<file path="src/rtl/segment_pattern_reader.sv">
// Segment-bus receiver: synchronizes and debounces a..g, decodes the displayed BCD digit
// and presents each new stable pattern as one word on a valid/ready handshake.
module segment_pattern_reader #(
    parameter int STABLE_CYCLES = 4,
    parameter int CNT_W         = 3
) (
    input  logic clk,
    input  logic rst_n,
    input  logic a,
    input  logic b,
    input  logic c,
    input  logic d,
    input  logic e,
    input  logic f,
    input  logic g,
    input  logic ready,
    output logic valid,
    output logic b3,
    output logic b2,
    output logic b1,
    output logic b0,
    output logic err,
    output logic blank,
    output logic overrun
);

    // state | meaning
    // IDLE  | no word pending, valid=0
    // PEND  | word held on outputs, valid=1 until accepted
    typedef enum logic {IDLE, PEND} state_t;

    localparam logic [CNT_W-1:0] STABLE = CNT_W'(STABLE_CYCLES);
    localparam logic [CNT_W-1:0] ONE    = CNT_W'(1);

    logic [6:0]       seg_raw;
    logic [6:0]       sync1;
    logic [6:0]       sync_pat;
    logic [CNT_W-1:0] cnt;
    logic [CNT_W-1:0] cnt_next;
    logic             changed;
    logic             report;
    logic [6:0]       last_pat;
    logic             last_v;
    logic             rep_q;
    logic [6:0]       rep_pat;
    logic [5:0]       word;
    state_t           state;

    assign seg_raw = {a, b, c, d, e, f, g};

    // Returns {err, blank, bcd[3:0]}
    function automatic logic [5:0] decode(input logic [6:0] p);
        logic [5:0] r;
        case (p)
            7'b1111110: r = 6'b00_0000;
            7'b0110000: r = 6'b00_0001;
            7'b1101101: r = 6'b00_0010;
            7'b1111001: r = 6'b00_0011;
            7'b0110011: r = 6'b00_0100;
            7'b1011011: r = 6'b00_0101;
            7'b1011111: r = 6'b00_0110;
            7'b1110000: r = 6'b00_0111;
            7'b1111111: r = 6'b00_1000;
            7'b1111011: r = 6'b00_1001;
            7'b0000000: r = 6'b01_0000;
            default:    r = 6'b10_0000;
        endcase
        return r;
    endfunction

    // sync1 is what sync_pat becomes on this edge, so compare against it
    always_comb begin
        changed  = (sync1 != sync_pat);
        cnt_next = cnt;
        if (changed)
            cnt_next = ONE;
        else if (cnt != STABLE)
            cnt_next = cnt + ONE;
        report = (cnt_next == STABLE) && (changed || (cnt != STABLE))
                 && (!last_v || (sync1 != last_pat));
    end

    assign word = decode(rep_pat);

    always_ff @(posedge clk or negedge rst_n) begin
        if (!rst_n) begin
            sync1    <= '0;
            sync_pat <= '0;
            cnt      <= '0;
            last_pat <= '0;
            last_v   <= 1'b0;
            rep_q    <= 1'b0;
            rep_pat  <= '0;
        end else begin
            sync1    <= seg_raw;
            sync_pat <= sync1;
            cnt      <= cnt_next;
            rep_q    <= report;
            if (report) begin
                rep_pat  <= sync1;
                last_pat <= sync1;
                last_v   <= 1'b1;
            end
        end
    end

    always_ff @(posedge clk or negedge rst_n) begin
        if (!rst_n) begin
            state   <= IDLE;
            valid   <= 1'b0;
            err     <= 1'b0;
            blank   <= 1'b0;
            overrun <= 1'b0;
            {b3, b2, b1, b0} <= 4'b0000;
        end else begin
            case (state)
                IDLE: begin
                    if (rep_q) begin
                        state <= PEND;
                        valid <= 1'b1;
                        {err, blank, b3, b2, b1, b0} <= word;
                    end
                end
                PEND: begin
                    if (rep_q) begin
                        {err, blank, b3, b2, b1, b0} <= word;
                        overrun <= !ready;
                    end else if (ready) begin
                        state   <= IDLE;
                        valid   <= 1'b0;
                        overrun <= 1'b0;
                    end
                end
                default: begin
                    state <= IDLE;
                    valid <= 1'b0;
                end
            endcase
        end
    end

endmodule

</file>
<file path="config.mk">
export PLATFORM = asap7
export DESIGN_NAME = segment_pattern_reader
export DESIGN_NICKNAME = d
export VERILOG_FILES = /design/src/rtl/segment_pattern_reader.sv
export SDC_FILE = /design/constraint.sdc
export NUM_CORES = 1
export LEC_CHECK = 0
export ABC_AREA = 1
export BUFFER_PORTS_ARGS = -buffer_cell BUFx2_ASAP7_75t_R
export CAP_MARGIN = 0
export CORE_MARGIN = 1
export CORE_UTILIZATION = 30
export CORNER = BC
export CTS_CLUSTER_DIAMETER = 15
export DETAILED_ROUTE_END_ITERATION = 16
export PLACE_DENSITY = 0.58
export SLEW_MARGIN = 0
export SYNTH_ARGS = -nofsm -noshare
export SYNTH_HDL_FRONTEND = slang
export SYNTH_SLANG_ARGS = --single-unit
</file>
<file path="constraint.sdc">
# times in ps, capacitances in fF
create_clock -name clk -period 510 [get_ports clk]
set_input_delay 0 -clock clk [delete_from_list [all_inputs] [get_ports clk]]
set_output_delay 0 -clock clk [all_outputs]
set_load 1 [all_outputs]
</file>
==> summary.md, run 1 <==
| Metric | Value |
|---|---|
| Placement Cell Area | `35.1 sq um` |
| Max Cap Viol | `0` |
| # rows | `37` |
| Port bufs | `17` |
| CP required | `535 ps` |
| Placer Congestion | `0.504` |
| Max-slew headroom at the worst pin | `0.635` |
| Startpoint Class | `flip-flop` |
| Routed WL | `487 um` |
| Top cells by area, synth | `DFFASRHQNx1 (43%), NAND2x2 (5.7%), NAND2x1 (5.4%)` |
| Clock Tree Buf Depth | `2` |
| Leakage power | `18.6 nW` |
| RSZ-0062 raised after global routing | `false` |
| Slew Viols, Final | `0` |
| Combinational power share | `0.176` |
| CTS Hold Bufs | `34` |
| CP Class | `reg2reg` |
| Global route hottest layer | `M3` |
| Worst-Margin Slew | `117 ps` |
| M2 WL | `177 um` |
| Most used DFF post-synth | `DFFASRHQNx1` |
| Root Driver | `BUFx2` |
| Status | `completed` |
| Worst skew pair latency | `38 ps` |
| Reg clk slew, reported paths | `23 ps` |
| DR WL M4 | `19 um` |
| Synth cell types | `30` |
| Final Setup Violations | `0` |
| Chip Width | `12.1 um` |
| Core area | `100 sq um` |
| Mapped Avg Cell Area | `0.156 sq um` |
| DR WL M3 | `269 um` |
| Initial core utilization | `0.306` |
| TritonCTS clock tree | `built` |
| H-tree level count | `2` |
| Post-CTS Setup Repair Bufs | `0` |
| Global routing usage on M4 | `0.0111` |
| Crit-path max FO | `9` |
| Min Clock Period, post-route | `193 ps` |
| Final worst slack | `317 ps` |
| Footprint of the multi-input gates | `15.1 sq um` |
| Hold Vio Cnt, Final | `0` |
| Post-layout util | `0.382` |
| Worst endpoint data arrival time | `218 ps` |
| Die area | `147 sq um` |
| Register bit count reported by yosys | `35` |
| Via density | `5.07` |
| Ys Warns | `1` |
| Chip height | `12.1 um` |
| Area grow syn2layout | `24.9%` |
| M3 Use GR | `0.0992` |
| Via count | `1820` |
| CTS Buf Count | `5` |
| Vias in the first global route | `1886` |
| Post-CTS resize count | `0` |
| Seq. cell area | `13.3 sq um` |
| Crit end category | `flip-flop` |
| CTS Sinks | `35` |
| Worst-case clock skew | `3.24 ps` |
| Global-route wire length before repair | `831 um` |
| Net Switching | `0.0538 mW` |
| PD cells | `4530 nW/um^2` |
| Seq/Total Area, Yosys | `0.432` |
| Sequential power share | `0.431` |
| Syn Std Cell Area | `30.7 sq um` |
| M2 Use GR | `0.0844` |
| Share of cells above drive strength 1 | `0.365` |
| Ports | `18` |
| Mapped Cells | `197` |
| Fin crit share | `0.378` |
| Ant. Diodes | `0` |
| Synth async-reset ratio | `1.00` |
| Max Freq | `5180 MHz` |
| Sw frac | `0.309` |
| Max VDD drop | `1.05 mV` |
| Sum Neg Setup Slack | `0 ps` |
| Layout Nets | `295` |
| Share of Yosys cell area claimed by the top area cell type | `0.432` |
| Worst Hold Class | `in2async` |
| Initial DRC count | `48` |
| Post-DRT Antenna Nets | `0` |
| Design Area, Final | `38.4 sq um` |
| Pint | `0.120 mW` |
| Clock share of power | `0.393` |
| Grt ovf | `0` |
| Pre-CTS WS | `321 ps` |
| Most frequent cells in the layout | `BUFx2 (56), DFFASRHQNx1 (35), TIEHIx1 (35)` |
| Largest net degree at the start of global routing | `36` |
| Commonest non-fill, non-tap cell in the layout | `BUFx2` |
| DRC viols | `0` |
| # fillers | `514` |
| All-Layer GR Usage | `0.0440` |
| Dominant cell type by area after synthesis | `DFFASRHQNx1` |
| WL/cell | `1.36 um` |
| Detailed Place HPWL | `370 um` |
| Pre-antenna DRT Iters | `3` |
==> worst max-delay path, stage by stage (launching register included) <==
cell	delay, ps
DFFASRHQNx1	71
XNOR2x1	26
NAND2x1	16
NOR2x2	13
NAND3x2	24
OAI21x1	15
NAND2x2	11
==> kinds of logic after synthesis <==
kind of cell	Yosys count	synth area share
compound gates	29	0.113
xor+xnor	13	0.0708
flops	35	0.432
other cells	1	0.00142
buf+inv	38	0.0736
simple gates	81	0.309
==> power groups by stage <==
stage	Clock, mW	Sequential (mW)	Combinational, mW
2_1_floorplan	0	0.0762	0.0207
3_3_place_gp	0	0.0771	0.0250
3_5_place_dp	0	0.0771	0.0252
4_1_cts	0.0706	0.0749	0.0306
5_1_grt	0.0734	0.0752	0.0322
6_report	0.0684	0.0749	0.0306
==> state kept, by name, indices dropped and copies added, names as in the netlist, 3 cells and up <==
signal,count
cnt,3
sync1,7
sync_pat,7
rep_pat,7
==> path summary, 6_finish.rpt <==
path                       startpoint          end  slack, ps  depth (start not counted)
max                          sync1[3]   rep_pat[4]        317                          6
min                             rst_n        state          2                          3
max reg2reg                  sync1[3]   rep_pat[4]        317                          6
min reg2reg                     valid        valid         37                          1
max in group asynchronous       rst_n  sync_pat[4]        483                          3
min in group clk                    c     sync1[4]          6                          5
==> synthesized netlist by cell type (4+ instances only) <==
master / count
DFFASRHQNx1: 35
INVx1: 23
NAND2x1: 19
NOR2x1: 15
NAND2x2: 12
AND3x1: 11
NAND3x1: 10
OAI21x1: 10
INVx2: 6
NOR2x2: 6
AOI21x1: 5
AOI22x1: 5
AND2x2: 4
AO21x1: 4
XNOR2x2: 4
==> stage by stage <==
| step | hold WS [ps] | power (mW) | std cells |
|---|---|---|---|
| 6_report | 2.24 | 0.174 | 359 |
| 3_3_place_gp | 1.08 | 0.102 | 318 |
| 4_1_cts | 2.46 | 0.176 | 359 |
| 2_1_floorplan | -16.9 | 0.0969 | 231 |
| 3_5_place_dp | 1.16 | 0.102 | 318 |
| 5_1_grt | 3.34 | 0.181 | 359 |
==> layer usage <==
layer  vias to the layer above  share of wire
M7                           -              0
M6                           0              0
M5                           0          0.043
M1                         741              -
M3                          47           0.55
M4                          19          0.039
M2                        1013           0.36
==> layout make-up <==
| cell class | count | area share |
|---|---|---|
| inverter | 34 | 0.0464 |
| tie | 35 | 0.0399 |
| clock buffer | 7 | 0.0201 |
| tap | 74 | 0.0563 |
| timing repair buffer | 51 | 0.0969 |
| multi-input combinational | 123 | 0.395 |
| sequential | 35 | 0.346 |
Note: power is estimated with default switching activity, not from simulation.
==> inputs of run 2 (changes only) <==
--- a/config.mk
+++ b/config.mk
@@ -5,7 +5,7 @@
 export SDC_FILE = /design/constraint.sdc
 export NUM_CORES = 1
 export LEC_CHECK = 0
-export ABC_AREA = 1
+export ABC_AREA = 0
 export BUFFER_PORTS_ARGS = -buffer_cell BUFx2_ASAP7_75t_R
 export CAP_MARGIN = 0
 export CORE_MARGIN = 1
@@ -13,7 +13,7 @@
 export CORNER = BC
 export CTS_CLUSTER_DIAMETER = 15
 export DETAILED_ROUTE_END_ITERATION = 16
-export PLACE_DENSITY = 0.58
+export PLACE_DENSITY = 0.6
 export SLEW_MARGIN = 0
 export SYNTH_ARGS = -nofsm -noshare
 export SYNTH_HDL_FRONTEND = slang
==> constraint.sdc (replaced) <==
# times in ps, capacitances in fF
create_clock -name clk -period 160 [get_ports clk]
set_input_delay 0 -clock clk [delete_from_list [all_inputs] [get_ports clk]]
set_output_delay 0 -clock clk [all_outputs]
set_load 1 [all_outputs]
==> run 2 against run 1 <==
Compared with the run above: the flow now finishes with violations (setup timing); largest cell class is now flip-flops and latches; total power increased to 3.1 times the previous value; fmax rose by 7.4%; critical path type unchanged; combinational power grew to 2.7 times the previous value; critical endpoint is now rep_pat[3]; clock skew up 0.25 ps.
==> summary.md, run 2 <==
| Metric | Value |
|---|---|
| Initial DRC count | `25 (-48%)` |
| Worst skew pair latency | `38 ps (about the same)` |
| Post-layout util | `0.436 (+0.0532)` |
| PD cells | `15100 nW/um^2 (+230%)` |
| Max VDD drop | `3.22 mV (+210%)` |
| Die area | `125 sq um (-15%)` |
| Top cells by area, synth | `DFFASRHQNx1 (53%), XOR2x2 (5.1%), OA21x2 (4.4%)` |
| DRC viols | `0 (unchanged)` |
| XOR/XNOR share of the synthesized area | `0.110 (+0.0390)` |
| Post-synthesis simple-gate area fraction | `0.150 (-0.159)` |
| Adder-Cell Fraction of Synth Area | `0 (unchanged)` |
| Via density | `4.88 (-3.6%)` |
| Placer Congestion | `0.503 (about the same)` |
| Chip height | `11.2 um (-7.8%)` |
| Seq/Total Area, Yosys | `0.526 (+0.0936)` |
| Synth async-reset ratio | `1.00 (unchanged)` |
| Final Setup Violations | `16 (+16)` |
| Share of cells above drive strength 1 | `0.480 (+0.115)` |
| Register bit count reported by yosys | `35 (unchanged)` |
| Crit end category | `flip-flop` |
| Pwr Total | `0.536 mW (+210%)` |
| # rows | `33 (-11%)` |
| Detailed Place HPWL | `279 um (-25%)` |
| Chip Width | `11.2 um (-7.8%)` |
| Final worst slack | `-19.7 ps (-337 ps)` |
| Max Cap Viol | `0 (unchanged)` |
| Placed cells | `284 (-11%)` |
| Top post-synthesis cells by count | `DFFASRHQNx1 (35), INVx1 (25), NAND2x1 (12)` |
| Startpoint Class | `flip-flop` |
| Post-DRT Antenna Nets | `0 (unchanged)` |
| Worst-Margin Slew | `110 ps (-6.85 ps)` |
| Layout Nets | `283 (-4.1%)` |
| # fillers | `422 (-18%)` |
| Worst Hold Class | `in2async` |
| Reg clk slew, reported paths | `23 ps (about the same)` |
| Initial core utilization | `0.310 (+0.00437)` |
| Non-Filler Instances | `339 (-5.6%)` |
| Commonest non-fill, non-tap cell in the layout | `BUFx2` |
| All-Layer GR Usage | `0.0439 (-0.0000811)` |
| Largest net degree at the start of global routing | `36 (unchanged)` |
| TritonCTS clock tree | `built` |
| Ports | `18 (unchanged)` |
| CTS Sinks | `35 (unchanged)` |
| Worst-case clock skew | `3.49 ps (+0.251 ps)` |
| Failing checks | `setup timing` |
| Share of Yosys cell area claimed by the top area cell type | `0.526 (+0.0936)` |
| CP Class | `reg2reg` |
| Count leader, synth | `DFFASRHQNx1` |
| Max-slew headroom at the worst pin | `0.656 (+0.0214)` |
| Most used DFF post-synth | `DFFASRHQNx1` |
| Ant. Diodes | `0 (unchanged)` |
| WL/cell | `1.18 um (-13%)` |
| Max Freq | `5570 MHz (+7.4%)` |
| CTS Buf Count | `5 (unchanged)` |
| Crit-path max FO | `7 (-2)` |
| Routed WL | `399 um (-18%)` |
| Largest regs | `rep_pat: 7 flops, sync1: 7 flops, sync_pat: 7 flops` |
| Status | `finished with violations` |
| Ys Warns | `1 (unchanged)` |
| Dominant cell type by area after synthesis | `DFFASRHQNx1` |
| Pre-CTS WS | `-29.0 ps (-350 ps)` |
| H-tree level count | `2 (unchanged)` |
| Leakage power | `19.7 nW (+6.0%)` |
| Hold Vio Cnt, Final | `0 (unchanged)` |
| Port bufs | `17 (unchanged)` |
| Mapped Cells | `154 (-22%)` |
| Largest family of logic cells by synthesized area | `simple AND/OR/NAND/NOR gates` |
| Most frequent cells in the layout | `BUFx2 (56), DFFASRHQNx1 (35), TIEHIx1 (35)` |
| Fin crit share | `1.12 (+0.745)` |
| Mapped Avg Cell Area | `0.164 sq um (+5.1%)` |
| Global-route wire length before repair | `709 um (-15%)` |
| Syn Std Cell Area | `25.2 sq um (-18%)` |
| Pre-antenna DRT Iters | `3 (unchanged)` |
| Vias in the first global route | `1654 (-12%)` |
| Grt ovf | `0 (unchanged)` |
| Min Clock Period, post-route | `180 ps (-13.3 ps)` |
| Sum Neg Setup Slack | `-202 ps (-202 ps)` |
| Root Driver | `BUFx2` |
| Via count | `1656 (-9.0%)` |
| Synth cell types | `28 (-6.7%)` |
| Core area | `81.3 sq um (-19%)` |
| Worst endpoint data arrival time | `204 ps (-13 ps)` |
| Post-synthesis compound-gate area fraction | `0.122 (+0.00888)` |
| RSZ-0062 raised after global routing | `true` |
| Area grow syn2layout | `40.3%` |
| Clock Tree Buf Depth | `2 (unchanged)` |
| Slew Viols, Final | `0 (unchanged)` |
| CP required | `185 ps (-350 ps)` |
run 2: cell count changes after synthesis, sizes merged, moves of 8 or more:
cell	before	now
INV	34	25
NOR2	21	4
AND3	12	4
NAND3	12	1
OA21	2	11
NAND2	31	12
run 2: cell type report:
cell class                 instances  area [sq um]  area share
inverter                          25          1.11      0.0313
tap                               66          1.92      0.0543
timing repair buffer              86          6.84       0.193
sequential                        35          13.3       0.375
multi-input combinational         85          9.97       0.282
tie                               35          1.53      0.0432
clock buffer                       7         0.773      0.0218
run 2: final timing paths:
check | startpoint | to | slack (ps) | cells after the start
min in group clk | a | sync1[6] | 6 | 5
min reg2reg | b3 | b3 | 39 | 1
min | rst_n | sync1[5] | 0.8 | 3
max reg2reg | sync1[4] | rep_pat[3] | -20 | 5
max in group asynchronous | rst_n | rep_pat[2] | 136 | 3
max | sync1[4] | rep_pat[3] | -20 | 5
run 2: worst max-delay path, cell delays in order, from the launching register on:
cell and delay (ps):
DFFASRHQNx1 49, BUFx3 18, XNOR2x2 20, AND4x1 27, AO211x2 32, OA21x2 19
run 2: power breakdown:
group          internal, mW  switching (mW)
combinational        0.0467          0.0363
sequential            0.226         0.00632
clock                 0.112           0.108
run 2: routing by layer:
metal | share of wire | up-vias | global-route usage | wire [um]
M1 | - | 693 | - | -
M2 | 0.41 | 904 | 0.0945 | 162
M3 | 0.50 | 49 | 0.0907 | 198
M4 | 0.073 | 10 | 0.0182 | 29
M5 | 0.018 | 0 | 0.0105 | 7
M6 | 0 | 0 | 0 | 0
M7 | 0 | - | 0 | 0
run 2: cells by family (layout without fill, tap and decap cells):
kind of cell              after synthesis  after routing
other                                   1             35
and+or+nand+nor                        40             40
AOI/OAI and AO/OA                      27             28
DFF                                    35             35
buffers and inverters                  34            118
xor gates and xnor gates               17             17
run 2: what timing repair did:
item                       CTS  global route
gates cloned                 1             0
hold endpoints to repair    45             0
hold buffers                34             0
setup buffers               10             4
setup endpoints to repair   16            18
pin swaps                   22            11
resized for setup            3             1
run 2: through the flow:
stage	hold WS, ps	instance area [sq um]
3_3_place_gp	1.07	30.6
4_1_cts	2.95	35.1
5_1_grt	4.34	35.4
3_5_place_dp	1.10	30.6
2_1_floorplan	-16.9	26.7
6_report	0.826	35.4
==> inputs of run 3 (changes only) <==
--- a/config.mk
+++ b/config.mk
@@ -13,7 +13,7 @@
 export CORNER = BC
 export CTS_CLUSTER_DIAMETER = 15
 export DETAILED_ROUTE_END_ITERATION = 16
-export PLACE_DENSITY = 0.6
+export PLACE_DENSITY = 0.58
 export SLEW_MARGIN = 0
 export SYNTH_ARGS = -nofsm -noshare
 export SYNTH_HDL_FRONTEND = slang
==> constraint.sdc (replaced) <==
# times in ps, capacitances in fF
create_clock -name clk -period 220 [get_ports clk]
set_input_delay 0 -clock clk [delete_from_list [all_inputs] [get_ports clk]]
set_output_delay 0 -clock clk [all_outputs]
set_load 1 [all_outputs]
==> run 3 against run 2 <==
Compared with the run above: the flow finishes with violations (hold timing); routed wire length down 5.3%; critical path depth down 1; global-route usage is 0.45 points lower; clock-buffer cell count rose by 1; via count is 4.5% lower; hold slack worse by 1.2 ps; sequential share of layout area up 3.5 points; die area unchanged; combinational power is 37% lower; fmax is 9.7% lower.
==> summary.md, run 3 (synthesized netlist as in run 2, its figures left out) <==
| Metric | Value |
|---|---|
| Placement Cell Area | `29.2 sq um (-4.6%)` |
| TritonCTS clock tree | `built` |
| Ant. Diodes | `0 (unchanged)` |
| Worst-Margin Slew | `116 ps (+6.14 ps)` |
| CTS Sinks | `35 (unchanged)` |
| Chip Width | `11.2 um (unchanged)` |
| Vias in the first global route | `1440 (-13%)` |
| Reg2reg setup slack | `21 ps (+41 ps)` |
| Root Driver | `BUFx2` |
| Share of cells above drive strength 1 | `0.403 (-0.0766)` |
| Min Clock Period, post-route | `199 ps (+19.3 ps)` |
| Hold Vio Cnt, Final | `1 (+1)` |
| Worst skew pair latency | `38 ps (about the same)` |
| PD cells | `11600 nW/um^2 (-24%)` |
| Net Switching | `0.109 mW (-28%)` |
| Crit end category | `flip-flop` |
| Die area | `125 sq um (unchanged)` |
| Clock share of power | `0.407 (-0.005)` |
| Port bufs | `17 (unchanged)` |
| Initial DRC count | `25 (unchanged)` |
| Max Freq | `5030 MHz (-9.7%)` |
| Largest regs | `rep_pat: 7 flops, sync1: 7 flops, sync_pat: 7 flops` |
| Failing checks | `hold timing` |
| Chip height | `11.2 um (unchanged)` |
| RSZ-0062 raised after global routing | `false` |
| # rows | `33 (unchanged)` |
| Via density | `5.12 (+4.8%)` |
| Crit-path max FO | `14 (+7)` |
| CP required | `245 ps (+60 ps)` |
| H-tree level count | `2 (unchanged)` |
| Worst Hold Class | `in2async` |
| Detailed Place HPWL | `264 um (-5.6%)` |
| Ports | `18 (unchanged)` |
| Post-DRT Antenna Nets | `0 (unchanged)` |
| Fin crit share | `0.904 (-0.219)` |
| Worst-case clock skew | `2.90 ps (-0.588 ps)` |
| Grt ovf | `0 (unchanged)` |
| All-Layer GR Usage | `0.0394 (-0.00446)` |
| Area grow syn2layout | `28.2%` |
| Worst hold slack | `-0.331 ps (-1.16 ps)` |
| Pwr Total | `0.374 mW (-30%)` |
| R2R cell count | `4 (-1)` |
| Largest net degree at the start of global routing | `36 (unchanged)` |
| CTS Hold Bufs | `33 (-2.9%)` |
| Routed WL | `378 um (-5.3%)` |
| Pint | `0.266 mW (-31%)` |
| Max VDD drop | `2.73 mV (-15%)` |
| Reg-to-reg critical path startpoint | `rep_pat[4]` |
| Max-slew headroom at the worst pin | `0.637 (-0.0192)` |
| Sum Neg Setup Slack | `0 ps (+202 ps)` |
| Most frequent cells in the layout | `BUFx2 (57), DFFASRHQNx1 (35), TIEHIx1 (35)` |
| Core area | `81.3 sq um (unchanged)` |
| Initial core utilization | `0.310 (unchanged)` |
| Post-CTS resize count | `0 (-3)` |
| Leakage power | `15.6 nW (-21%)` |
| Design Area, Final | `32.4 sq um (-8.6%)` |
| Placer Congestion | `0.500 (-0.60%)` |
| Startpoint Class | `flip-flop` |
| WL/cell | `1.22 um (+3.9%)` |
| Status | `finished with violations` |
| CP Class | `reg2reg` |
| Pre-antenna DRT Iters | `2 (-1)` |
| CTS Buf Count | `5 (unchanged)` |
| Layout Nets | `252 (-11%)` |
| DRC viols | `0 (unchanged)` |
| Clock Tree Buf Depth | `2 (unchanged)` |
| Global-route wire length before repair | `637 um (-10%)` |
| Max Cap Viol | `0 (unchanged)` |
| Final Setup Violations | `0 (-16)` |
| Via count | `1582 (-4.5%)` |
| Sequential power share | `0.455 (+0.022)` |
| Sw frac | `0.290 (+0.00829)` |
| Commonest non-fill, non-tap cell in the layout | `BUFx2` |
| Worst endpoint data arrival time | `224 ps (+19 ps)` |
| Slew Viols, Final | `0 (unchanged)` |
| Post-CTS Setup Repair Bufs | `0 (-10)` |
| Post-layout util | `0.398 (-0.0377)` |
| Reg2reg end | `rep_pat[3]` |
| Combinational power share | `0.139 (-0.016)` |
| # fillers | `419 (-0.71%)` |
| Reg clk slew, reported paths | `24 ps (about the same)` |
run 3: changes by cell type in the layout (fill, tap and decap cells not counted):
cell     previous run  this run
INVx1              24        25
NOR2x1              2         4
AO211x2             2         1
BUFx6f              1         0
NOR2x2              2         0
INVx2               1         0
BUFx8               1         0
BUFx3              34         6
BUFx2              56        57
run 3: area by class of cell:
type | count | area (sq um) | area share
Tie cell | 35 | 1.53 | 0.0473
Tap cell | 66 | 1.92 | 0.0595
Multi-Input combinational cell | 84 | 9.62 | 0.297
Clock buffer | 8 | 0.744 | 0.0230
Sequential cell | 35 | 13.3 | 0.410
Timing Repair Buffer | 56 | 4.17 | 0.129
Inverter | 25 | 1.09 | 0.0338
run 3: power by group through the flow:
stage,logic [mW],clock network (mW),registers (mW)
after floorplan,0.0293,0,0.174
after global placement,0.0395,0,0.175
after detailed placement,0.0397,0,0.176
after CTS,0.0519,0.156,0.170
after global routing,0.0548,0.162,0.171
final,0.0519,0.152,0.170
run 3: critical path, cell delays in order (launching register included):
cell and delay (ps):
DFFASRHQNx1 66, XNOR2x2 27, AND4x1 27, AO211x2 40, OA21x2 23
run 3: worst max-delay path by stage:
stage	endpoint	startpoint	slack, ps
after floorplan	rep_pat[5]	sync1[5]	32
after global placement	rep_pat[1]	rep_pat[4]	28
after detailed placement	rep_pat[3]	rep_pat[4]	27
after CTS	rep_pat[3]	rep_pat[4]	23
after global routing	rep_pat[4]	sync1[2]	17
final	rep_pat[3]	rep_pat[4]	21
run 3: per-layer routing:
layer / track usage / vias up / wire length [um]
M5: 0.0125 / 0 / 7
M7: 0 / - / 0
M4: 0.0172 / 9 / 24
M1: - / 628 / -
M3: 0.0764 / 51 / 189
M6: 0 / 0 / 0
M2: 0.0875 / 894 / 156
run 3: per-stage QoR:
stage          hold slack (ps)  cells  worst slack [ps]
2_1_floorplan            -16.9    188              31.5
3_3_place_gp              1.04    268              28.1
3_5_place_dp              1.11    268              26.7
4_1_cts                  0.173    309              23.1
5_1_grt                  0.514    309              17.3
6_report                -0.331    309              21.0
